--- src/rtl/booth_pkg.sv ---
// booth_pkg: shared FSM state encoding and Booth recoding constants for booth_seq_mult.
//   state_t    : ST_IDLE waits for start, ST_CALC runs one add/sub-and-shift step per clock
//   BOOTH_*    : decisions taken from the {Q[0], Q_1} bit pair
package booth_pkg;

    typedef enum logic {
        ST_IDLE = 1'b0,
        ST_CALC = 1'b1
    } state_t;

    localparam logic [1:0] BOOTH_NOP    = 2'b00;
    localparam logic [1:0] BOOTH_NOP_HI = 2'b11;
    localparam logic [1:0] BOOTH_ADD    = 2'b01;
    localparam logic [1:0] BOOTH_SUB    = 2'b10;

endpackage

--- src/rtl/booth_ff_reg.sv ---
// booth_ff_reg: parametrised register, asynchronous active-low clear, synchronous load enable.
//   clk   in  1      clock
//   rst_n in  1      asynchronous reset to 0, active-low
//   en    in  1      load d on the rising edge when high
//   d     in  WIDTH  next value
//   q     out WIDTH  stored value
module booth_ff_reg #(
    parameter int WIDTH = 8
) (
    input  logic             clk,
    input  logic             rst_n,
    input  logic             en,
    input  logic [WIDTH-1:0] d,
    output logic [WIDTH-1:0] q
);

    always_ff @(posedge clk or negedge rst_n) begin
        if (!rst_n) q <= '0;
        else if (en) q <= d;
    end

endmodule

--- src/rtl/booth_seq_mult.sv ---
// booth_seq_mult: sequential radix-2 Booth multiplier, one add/sub-and-shift step per clock.
//   clk          in  1        clock
//   rst_n        in  1        asynchronous reset, active-low; aborts any operation
//   start        in  1        request, only honoured while idle
//   multiplicand in  WIDTH    operand M, captured when start is accepted
//   multiplier   in  WIDTH    operand Q, captured when start is accepted
//   busy         out 1        high while a multiplication is in progress
//   done         out 1        one-cycle pulse when product is updated
//   product      out 2*WIDTH  last result, held until the next done
module booth_seq_mult
    import booth_pkg::*;
#(
    parameter int WIDTH  = 8,
    parameter int SIGNED = 1
) (
    input  logic               clk,
    input  logic               rst_n,
    input  logic               start,
    input  logic [WIDTH-1:0]   multiplicand,
    input  logic [WIDTH-1:0]   multiplier,
    output logic               busy,
    output logic               done,
    output logic [2*WIDTH-1:0] product
);

    // One guard bit lets -2^(WIDTH-1) and unsigned full-scale operands run through
    // a signed Booth datapath without overflow.
    localparam int IW    = WIDTH + 1;
    localparam int ITER  = WIDTH + 1;
    localparam int CNT_W = $clog2(ITER + 1);

    state_t             state, state_d;
    logic [CNT_W-1:0]   count;
    logic [IW-1:0]      a, q, m;
    logic [0:0]         q_1;
    logic [IW-1:0]      ext_mc, ext_mp;
    logic [IW-1:0]      a_sum, a_sh, q_sh, a_d, q_d;
    logic [0:0]         q1_d;
    logic [1:0]         booth;
    logic               accept, calc, last;

    assign accept = (state == ST_IDLE) && start;
    assign calc   = (state == ST_CALC);
    assign last   = calc && (count == CNT_W'(1));
    assign busy   = calc;

    assign ext_mc = (SIGNED != 0) ? {multiplicand[WIDTH-1], multiplicand} : {1'b0, multiplicand};
    assign ext_mp = (SIGNED != 0) ? {multiplier[WIDTH-1], multiplier} : {1'b0, multiplier};

    assign booth = {q[0], q_1[0]};

    always_comb begin
        a_sum = (booth == BOOTH_SUB) ? a - m :
                (booth == BOOTH_ADD) ? a + m : a;
        // arithmetic right shift of {A', Q, Q_1}
        a_sh  = {a_sum[IW-1], a_sum[IW-1:1]};
        q_sh  = {a_sum[0], q[IW-1:1]};
        a_d   = accept ? '0 : a_sh;
        q_d   = accept ? ext_mp : q_sh;
        q1_d  = accept ? 1'b0 : q[0];
    end

    always_comb begin
        state_d = state;
        if (accept) state_d = ST_CALC;
        else if (last) state_d = ST_IDLE;
    end

    always_ff @(posedge clk or negedge rst_n) begin
        if (!rst_n) begin
            state <= ST_IDLE;
            count <= '0;
            done  <= 1'b0;
        end else begin
            state <= state_d;
            count <= accept ? CNT_W'(ITER) : calc ? count - 1'b1 : count;
            done  <= last;
        end
    end

    booth_ff_reg #(.WIDTH(IW)) u_a (
        .clk(clk), .rst_n(rst_n), .en(accept | calc), .d(a_d), .q(a)
    );

    booth_ff_reg #(.WIDTH(IW)) u_q (
        .clk(clk), .rst_n(rst_n), .en(accept | calc), .d(q_d), .q(q)
    );

    booth_ff_reg #(.WIDTH(1)) u_q_1 (
        .clk(clk), .rst_n(rst_n), .en(accept | calc), .d(q1_d), .q(q_1)
    );

    booth_ff_reg #(.WIDTH(IW)) u_m (
        .clk(clk), .rst_n(rst_n), .en(accept), .d(ext_mc), .q(m)
    );

    // Low 2*WIDTH bits of the final shifted {A, Q}; the guard bits drop out.
    booth_ff_reg #(.WIDTH(2*WIDTH)) u_product (
        .clk(clk), .rst_n(rst_n), .en(last), .d({a_sh[WIDTH-2:0], q_sh}), .q(product)
    );

endmodule

--- config.mk ---
export PLATFORM = asap7
export DESIGN_NAME = booth_seq_mult
export DESIGN_NICKNAME = d
export VERILOG_FILES = /design/src/rtl/booth_pkg.sv /design/src/rtl/booth_ff_reg.sv /design/src/rtl/booth_seq_mult.sv
export SDC_FILE = /design/constraint.sdc
export NUM_CORES = 1
export LEC_CHECK = 0
export BUFFER_PORTS_ARGS = -buffer_cell BUFx2_ASAP7_75t_R
export CAP_MARGIN = 20
export CORE_MARGIN = 2.5
export CORE_UTILIZATION = 40
export CORNER = TC
export CTS_BUF_LIST = BUFx8_ASAP7_75t_R BUFx16f_ASAP7_75t_R
export DETAILED_ROUTE_END_ITERATION = 7
export PLACE_DENSITY = 0.7
export RECOVER_POWER = 50
export SYNTH_ARGS = -nofsm -noshare
export SYNTH_HDL_FRONTEND = slang
export SYNTH_SLANG_ARGS = --single-unit
--- constraint.sdc ---
# times in ps, capacitances in fF
create_clock -name clk -period 520 [get_ports clk]
set_input_delay 52 -clock clk [delete_from_list [all_inputs] [get_ports clk]]
set_output_delay 52 -clock clk [all_outputs]
set_load 10 [all_outputs]
==> results of run 1 <==
[metrics by stage]
step                util (%)  hold slack [ps]  total power, W
floorplan                  -            30.84       0.0007877
global placement       47.14            58.35       0.0008474
detailed placement     47.14            58.64       0.0008520
CTS                    48.37            23.34       0.0009276
global route           48.34            22.20       0.0009623
finish                 48.34            23.95       0.0009260
[registers in the layout, summed over array words and instances (netlist names)]
signal       cells
u_a.q            8
u_q_1.q          1
busy             1
u_m.q            8
count            4
u_product.q     16
u_q.q            9
done             1
[cell usage after synthesis]
| library cell | n | area, um^2 |
|---|---|---|
| BUFx6f | 1 | 0.1458 |
| NOR2x1 | 6 | 0.5249 |
| AND3x1 | 17 | 1.487 |
| AO32x1 | 4 | 0.4666 |
| OR2x2 | 8 | 0.6998 |
| TIEHIx1 | 1 | 0.04374 |
| AO22x1 | 1 | 0.1312 |
| DFFASRHQNx1 | 48 | 18.20 |
| OAI22x1 | 2 | 0.2916 |
| AO221x1 | 5 | 0.7290 |
| AOI211x1 | 2 | 0.3499 |
| NAND2x1 | 31 | 2.712 |
| XNOR2x1 | 2 | 0.3499 |
| OR3x1 | 13 | 1.137 |
| XOR2x2 | 7 | 1.123 |
| AOI221x1 | 3 | 0.6124 |
| BUFx2 | 10 | 0.7290 |
| MAJx2 | 4 | 0.5249 |
| OA21x2 | 22 | 2.245 |
| NAND2x2 | 1 | 0.1458 |
| AO21x1 | 22 | 1.925 |
| AO21x2 | 1 | 0.1021 |
| INVx1 | 38 | 1.662 |
| XNOR2x2 | 7 | 1.123 |
| OR4x1 | 1 | 0.1021 |
| AOI21x1 | 11 | 1.283 |
| OA22x2 | 1 | 0.1458 |
| XOR2x1 | 1 | 0.1750 |
| NOR3x1 | 1 | 0.1604 |
| FAx1 | 4 | 0.8165 |
| BUFx3 | 7 | 0.6124 |
| INVx2 | 4 | 0.2333 |
| OR5x1 | 1 | 0.1166 |
| AND2x2 | 16 | 1.400 |
| OA211x2 | 15 | 1.750 |
| AND4x1 | 6 | 0.6124 |
| NAND3x1 | 1 | 0.1604 |
| OAI21x1 | 8 | 0.9331 |
[worst register-to-register path, delay by kind of cell (launching register included)]
| kind | cells | stage delay, ps |
|---|---|---|
| AO/OA/AOI/OAI | 8 | 227 |
| flip-flops | 1 | 91 |
| buffers and inverters | 1 | 29 |
| adder cells (fa/ha/maj) | 1 | 45 |
| AND/OR/NAND/NOR | 1 | 17 |
[routing by layer]
| layer | routed length [um] | vias up | GRT usage, % |
|---|---|---|---|
| M1 | - | 1219 | - |
| M2 | 357 | 1864 | 10.34 |
| M3 | 465 | 158 | 9.232 |
| M4 | 81 | 29 | 1.687 |
| M5 | 35 | 0 | 1.473 |
| M6 | 0 | 0 | 0 |
| M7 | 0 | - | 0 |
[final timing paths]
path	startpoint	to	cells past startpoint
min in group asynchronous	rst_n	u_product.q[2]	1
worst max register to register	u_a.q[3]	u_a.q[6]	11
max in group asynchronous	rst_n	u_a.q[6]	1
worst min-delay path	multiplicand[7]	u_m.q[7]	2
worst min register to register	u_product.q[12]	u_product.q[12]	1
worst max-delay path	u_a.q[3]	u_a.q[6]	11
[where the power goes]
group           total, W  internal, W  switching [W]
Sequential      0.000268     0.000196      0.0000726
Combinational   0.000582     0.000265       0.000316
Clock          0.0000762    0.0000359      0.0000403
[kinds of logic after synthesis]
group	share of synthesized area (%)
compound gates	23.86
xor+xnor	6.028
fa+ha+maj	2.919
buf+inv	7.360
flops	39.59
other cells	0.09518
simple gates	20.15
[area by class of cell]
cell class                 instances  area, um^2  share of cell area, %
clock inverter                     3      0.4666                 0.8842
sequential                        48       18.20                  34.48
tap                               76       2.216                  4.200
inverter                          42       1.881                  3.565
clock buffer                       5      0.8748                  1.658
multi-input combinational        224       24.33                  46.12
tie                               48       2.100                  3.979
timing repair buffer              37       2.697                  5.112
==> flow_metrics.tcl, run 1 <==
set metrics [dict create \
    status "finished, final reports clean" \
    cts_made_buffers 5 \
    die_w_um 15.72 \
    crit_arrival_ps 459 \
    crit_path_end_kind "register" \
    power_density_mw_per_mm2 17550 \
    cts_num_sinks 48 \
    clk_path_buf_depth 2 \
    portBuffers 36 \
    start_util_pct 42.11 \
    clk_pin_slew_ps 19 \
    path_max_fanout 10 \
    cts.repair_timing.setup_buffer_count 0 \
    start_kind "register" \
    post_drt_wl_per_cell_um 1.944 \
    hold_violations 0 \
    rows 38 \
    critPathRequiredTime_ps 564 \
    hpwl_um 696 \
    ys_types 38 \
    area_growth_pct 14.82 \
    die_h_um 15.72 \
    leakagePower_nw 34.10 \
    layout_common_cells "48 x DFFASRHQNx1, 48 x TIEHIx1, 39 x INVx1" \
    max_cap_violations 0 \
    cp_top_family "compound AO/OA/AOI/OAI gates" \
    syn_inst 333 \
    fmax_mhz 2410 \
    pin_count 37 \
    post-route-min-period_ps 414.9 \
    final_layout_size_suffix_gt1_share_pct 31.94 \
    place_congestion 0.5862 \
    drt_iter0_drc 109 \
    crit_path_top_delay_cell "DFFASRHQNx1" \
    crit_type "register to register" \
    core_area_um2 109.1 \
    syn-mean-instance-area_um2 0.1380 \
    relSlewSlack_pct 31.14 \
    htreeDepth 2 \
    nNetsFinal 429 \
    finalSetupTns_ps 0 \
    wirelength_um 939 \
    ys_warn_count 1 \
    dr.pass1.iters 4 \
    grtUsageTotal_pct 4.674 \
    hold_buffers 0 \
    place_worst_setup_slack_ps 112.3 \
    vias 3270 \
    root_buffer "BUFx8" \
    grt_max_degree 49 \
    grt-ovfl-total 0 \
    cpMostUsedCell "AO21x1" \
    tightestPinTransition_ps 220.4 \
    grt_pass1_vias 2957 \
    design_area_um2 52.77 \
    worst_slack_ps 105.1 \
    synth-seq-area-share_pct 39.59 \
    rsz0062_at_grt "no" \
    fillers 573 \
    cts_tree "built" \
    setup_viol 0 \
    ir_worst_vdd_mv 5.245 \
    stdcell_count 483 \
    avgViaCountPerCell 6.770 \
    place_inst 475 \
    slowest_delay_ps 91 \
    worstSkewPairLatency_ps 50 \
    maxSlewViolCount 0 \
    min_path_type "primary input to register" \
    finalClockSkew_ps 3.054 \
    path_buf_inv 1 \
    post-route-drc-count 0 \
    post_dp_cell_area_um2 51.45 \
    synth-seq-cells 48 \
    grt_pass1_wl_um 1521 \
    fp.dieArea_um2 247.1 \
    syn_area_um2 45.96 \
    rrSetupSlack_ps 105 \
    period_share_pct 79.80 \
    post_cts_resized 0 \
    antennaDiodeCount 0 \
    ant_nets 0 \
    crit_chain "INVx1, NAND2x1, OA211x2, OAI21x1, AOI221x1, AO221x1, FAx1, AO21x1, AO21x1, AO21x1, AO21x2" \
]
Note: power is estimated with default switching activity, not from simulation.
==> run 2, diff against run 1 <==
Settings changed: PLACE_DENSITY 0.7 to 0.72.
Clock period 520 ps to 370 ps, I/O delays scaled along.
==> flow_metrics.tcl, run 2 (same netlist as run 1, synthesis figures left out) <==
set metrics [dict create \
    violations "negative setup slack" \
    ir_worst_vdd_mv 8.421 \
    crit_type "register to register" \
    fillers 567 \
    area_growth_pct 19.58 \
    max_cap_violations 0 \
    clk_path_buf_depth 2 \
    die_w_um 15.72 \
    cpMostUsedCell "AO21x1" \
    crit_path_top_delay_cell "DFFASRHQNx1" \
    crit_cells 11 \
    fmax_mhz 2650 \
    cts_made_buffers 5 \
    grt_max_degree 49 \
    worstSkewPairLatency_ps 51 \
    grtUsageTotal_pct 4.759 \
    tightestPinTransition_ps 218.2 \
    reg2reg_from "u_m.q[0]" \
    grt_pass1_vias 3049 \
    largest_register_ffs 16 \
    slowest_delay_ps 61 \
    clk_pin_slew_ps 21 \
    multi_input_area_um2 24.33 \
    drt_iter0_drc 143 \
    finalSetupTns_ps -14.67 \
    cts_tree "built" \
    grt-ovfl-total 0 \
    rsz0062_at_grt "yes" \
    htreeDepth 2 \
    min_path_cells 2 \
    grt_pass1_wl_um 1552 \
    path_max_fanout 3 \
    worst_slack_ps -7.392 \
    leakagePower_nw 37.38 \
    portBuffers 36 \
    post_drt_wl_per_cell_um 1.878 \
    vias 3420 \
    registers.top_by_ff_count "u_product.q" \
    pin_count 37 \
    cp_top_family "compound AO/OA/AOI/OAI gates" \
    post-route-min-period_ps 377.4 \
    dr.pass1.iters 4 \
    hold_slack_ps 9.322 \
    place_inst 499 \
    reg_top3 "u_product.q (16), u_q.q (9)" \
    hold_violations 0 \
    status "complete, but fails checks" \
    setup_viol 2 \
    start_util_pct 42.11 \
    die_h_um 15.72 \
    path_buf_inv 1 \
    place_congestion 0.5828 \
    r2r_end "u_a.q[6]" \
    hold_buffers 0 \
    min_path_type "primary input to register" \
    final_layout_size_suffix_gt1_share_pct 36.49 \
    maxSlewViolCount 0 \
    crit_arrival_ps 421 \
    finalClockSkew_ps 3.768 \
    avgViaCountPerCell 6.719 \
    hold_path_startpoint "multiplicand[7]" \
    stdcell_count 509 \
    cts_num_sinks 48 \
    whs_endpoint "u_m.q[7]" \
    fp.dieArea_um2 247.1 \
    critPathRequiredTime_ps 414 \
    ff_latch_area_um2 18.20 \
    ant_nets 0 \
    power_density_mw_per_mm2 24860 \
    antennaDiodeCount 0 \
    wirelength_um 956 \
    root_buffer "BUFx8" \
    layout_common_cells "48 x DFFASRHQNx1, 48 x TIEHIx1, 37 x INVx1, 37 x BUFx2, 31 x NAND2x1" \
    crit_path_end_kind "register" \
    crit_chain "INVx1, OA211x2, OA211x2, OAI21x1, AOI221x1, AO221x1, FAx1, AO21x1, AO21x1, AO21x1, AO21x2" \
    rows 38 \
    period_share_pct 102.0 \
    post-route-drc-count 0 \
    nNetsFinal 455 \
    rrSetupSlack_ps -7 \
    rr_worst_depth 11 \
    core_area_um2 109.1 \
    relSlewSlack_pct 31.80 \
    start_kind "register" \
    hpwl_um 724.5 \
]
-- run 2: cell count changes in the layout (fill, tap and decap cells not counted) --
cell and delta:
INVx3 -2, BUFx3 +26, INVx2 +2, INVx1 -2, INVx4 +2, BUFx8 +1, CKINVDCx5p33 -1
-- run 2: report_power, final --
| part | leakage (nW) | switching [W] | internal, W |
|---|---|---|---|
| Sequential | 8.59 | 0.0000632 | 0.000275 |
| Clock | 1.64 | 0.0000546 | 0.0000579 |
| Combinational | 27.2 | 0.000498 | 0.000417 |
-- run 2: through the flow --
stage	util [%]	cell area, um^2	total power, W	setup slack (ps)
2_1_floorplan	-	48.01	0.001107	-7.816
3_3_place_gp	49.06	53.55	0.001241	0.2470
3_5_place_dp	49.06	53.55	0.001252	-5.432
4_1_cts	50.27	54.86	0.001366	-8.264
5_1_grt	50.35	54.95	0.001417	-20.83
6_report	50.35	54.95	0.001366	-7.392
-- run 2: timing repair --
action / in CTS / in global routing
gates resized for setup: 0 / 1
pin swaps: 5 / 6
hold endpoints to repair: 0 / 0
setup buffers: 1 / 1
endpoints found under the setup margin: 2 / 4
-- run 2: per-layer routing --
layer,global-route usage (%),up-vias,wire length [um]
M6,0,0,0
M4,1.735,25,111
M5,1.668,0,35
M1,-,1270,-
M3,9.160,204,460
M7,0,-,0
M2,10.65,1921,349
-- run 2: worst max-delay path by stage --
stage | start | to | slack, ps
6_report | u_m.q[0] | u_a.q[6] | -7
5_1_grt | u_m.q[0] | u_a.q[6] | -21
4_1_cts | u_m.q[0] | u_a.q[6] | -8
3_5_place_dp | u_m.q[0] | u_a.q[6] | -5
3_3_place_gp | u_m.q[0] | u_a.q[6] | 0.2
2_1_floorplan | u_a.q[0] | u_product.q[15] | -8
-- run 2: layout make-up --
class	instances	area share [%]
clock buffer	6	1.910
tie	48	3.821
multi-input combinational	224	44.28
inverter	42	3.476
clock inverter	2	0.3184
timing repair buffer	63	9.047
sequential	48	33.11
tap	76	4.033
==> run 3, diff against run 2 <==
Settings changed: CELL_PAD_IN_SITES_DETAIL_PLACEMENT from default to 1, CELL_PAD_IN_SITES_GLOBAL_PLACEMENT from default to 1, PLACE_DENSITY 0.72 to 0.83.
==> flow_metrics.tcl, run 3 (same netlist as run 1, synthesis figures left out) <==
set metrics [dict create \
    crit_type "register to register" \
    fp.dieArea_um2 247.1 \
    cpMostUsedCell "AO21x1" \
    grt_pass1_wl_um 1649 \
    hold_path_startpoint "multiplicand[7]" \
    post-route-drc-count 0 \
    cp_top_family "compound AO/OA/AOI/OAI gates" \
    portBuffers 36 \
    whs_endpoint "u_m.q[7]" \
    stdcell_count 511 \
    finalClockSkew_ps 3.926 \
    grt_pass1_vias 3237 \
    fmax_mhz 2673 \
    reg2reg_from "u_m.q[0]" \
    clk_pin_slew_ps 21 \
    core_area_um2 109.1 \
    grtUsageTotal_pct 5.090 \
    setup_viol 2 \
    tightestPinTransition_ps 214.2 \
    post_drt_wl_per_cell_um 2.025 \
    leakagePower_nw 37.69 \
    die_w_um 15.72 \
    hpwl_um 784.3 \
    crit_arrival_ps 420 \
    rsz0062_at_grt "yes" \
    largest_register_ffs 16 \
    avgViaCountPerCell 6.659 \
    antennaDiodeCount 0 \
    path_buf_inv 1 \
    r2r_end "u_a.q[6]" \
    pin_count 37 \
    start_util_pct 42.11 \
    root_buffer "BUFx8" \
    worst_slack_ps -4.051 \
    power_density_mw_per_mm2 25010 \
    crit_path_end_kind "register" \
    violations "negative setup slack" \
    vias 3403 \
    place_inst 499 \
    relSlewSlack_pct 33.06 \
    period_share_pct 101.1 \
    slowest_delay_ps 61 \
    grt_max_degree 49 \
    crit_chain "INVx1, OA211x2, OA211x2, OAI21x1, AOI221x1, AO221x1, FAx1, AO21x1, AO21x1, AO21x1, AO21x2" \
    path_max_fanout 3 \
    layout_common_cells "48 x DFFASRHQNx1, 48 x TIEHIx1, 37 x BUFx2" \
    drt_iter0_drc 107 \
    start_kind "register" \
    max_cap_violations 0 \
    reg_top3 "u_product.q (16), u_q.q (9)" \
    ant_nets 0 \
    rr_worst_depth 11 \
    grt-ovfl-total 0 \
    rows 38 \
    cts_made_buffers 5 \
    dr.pass1.iters 4 \
    status "complete, but fails checks" \
    registers.top_by_ff_count "u_product.q" \
    clk_path_buf_depth 2 \
    cts_num_sinks 48 \
    post-route-min-period_ps 374.1 \
    hold_buffers 0 \
    hold_violations 0 \
    place_congestion 0.5781 \
    crit_path_top_delay_cell "DFFASRHQNx1" \
    min_path_type "primary input to register" \
    nNetsFinal 457 \
    htreeDepth 2 \
    min_path_cells 2 \
    cts_tree "built" \
    maxSlewViolCount 0 \
    rrSetupSlack_ps -4 \
    fillers 769 \
    ir_worst_vdd_mv 7.634 \
    area_growth_pct 20.02 \
    critPathRequiredTime_ps 416 \
    worstSkewPairLatency_ps 51 \
    wirelength_um 1035 \
    final_layout_size_suffix_gt1_share_pct 37.01 \
    die_h_um 15.72 \
    finalSetupTns_ps -8.003 \
]
==> run 3: area by class of cell <==
| type | instances | area [um^2] | share of cell area, % |
|---|---|---|---|
| Tie cell | 48 | 2.100 | 3.807 |
| Clock inverter | 2 | 0.1750 | 0.3172 |
| Tap cell | 76 | 2.216 | 4.018 |
| Timing Repair Buffer | 65 | 5.147 | 9.331 |
| Multi-Input combinational cell | 224 | 24.33 | 44.12 |
| Clock buffer | 6 | 1.050 | 1.903 |
| Sequential cell | 48 | 18.20 | 32.99 |
| Inverter | 42 | 1.939 | 3.516 |
==> run 3: worst reg2reg max path, delay by kind of cell (launching register included) <==
kind,cells,stage delay [ps]
buffers and inverters,1,13
adders and majority gates,1,46
AOI/OAI and AO/OA,9,250
DFF,1,61
==> run 3: report_power, final <==
group	switching (W)	internal, W	total, W
Sequential	0.0000661	0.000275	0.000341
Clock	0.0000547	0.0000581	0.000113
Combinational	0.000504	0.000422	0.000926
Total	0.000625	0.000755	0.00138
==> run 3: how the worst max path moves through the flow <==
stage,to,depth (start not counted),startpoint
2_1_floorplan,u_product.q[15],10,u_a.q[0]
3_3_place_gp,u_a.q[6],11,u_m.q[0]
3_5_place_dp,u_a.q[6],11,u_m.q[0]
4_1_cts,u_a.q[6],11,u_m.q[0]
5_1_grt,u_product.q[15],11,u_m.q[0]
6_report,u_a.q[6],11,u_m.q[0]
==> run 3: stage by stage <==
step | power [W] | worst slack, ps | hold slack, ps | util [%] | cell area [um^2]
after detailed placement | 0.001257 | -4.596 | 59.57 | 49.06 | 53.55
after global placement | 0.001242 | -0.5717 | 57.88 | 49.06 | 53.55
after CTS | 0.001377 | -7.349 | 7.681 | 50.35 | 54.95
after floorplan | 0.001107 | -7.816 | 15.84 | - | 48.01
final | 0.001380 | -4.051 | 9.757 | 50.53 | 55.16
after global routing | 0.001432 | -12.75 | 7.209 | 50.53 | 55.16
==> run 3: repair_timing <==
item                                    4_1_cts  5_1_grt
pin swaps                                     8        6
gates resized for setup                       0        3
endpoints found under the setup margin        4        5
setup buffers                                 2        2
==> run 3: routing by layer <==
layer	wire length, um	track usage, %
M2	392	10.78
M7	0	0
M5	26	1.231
M3	518	10.47
M4	98	2.180
M6	0	0
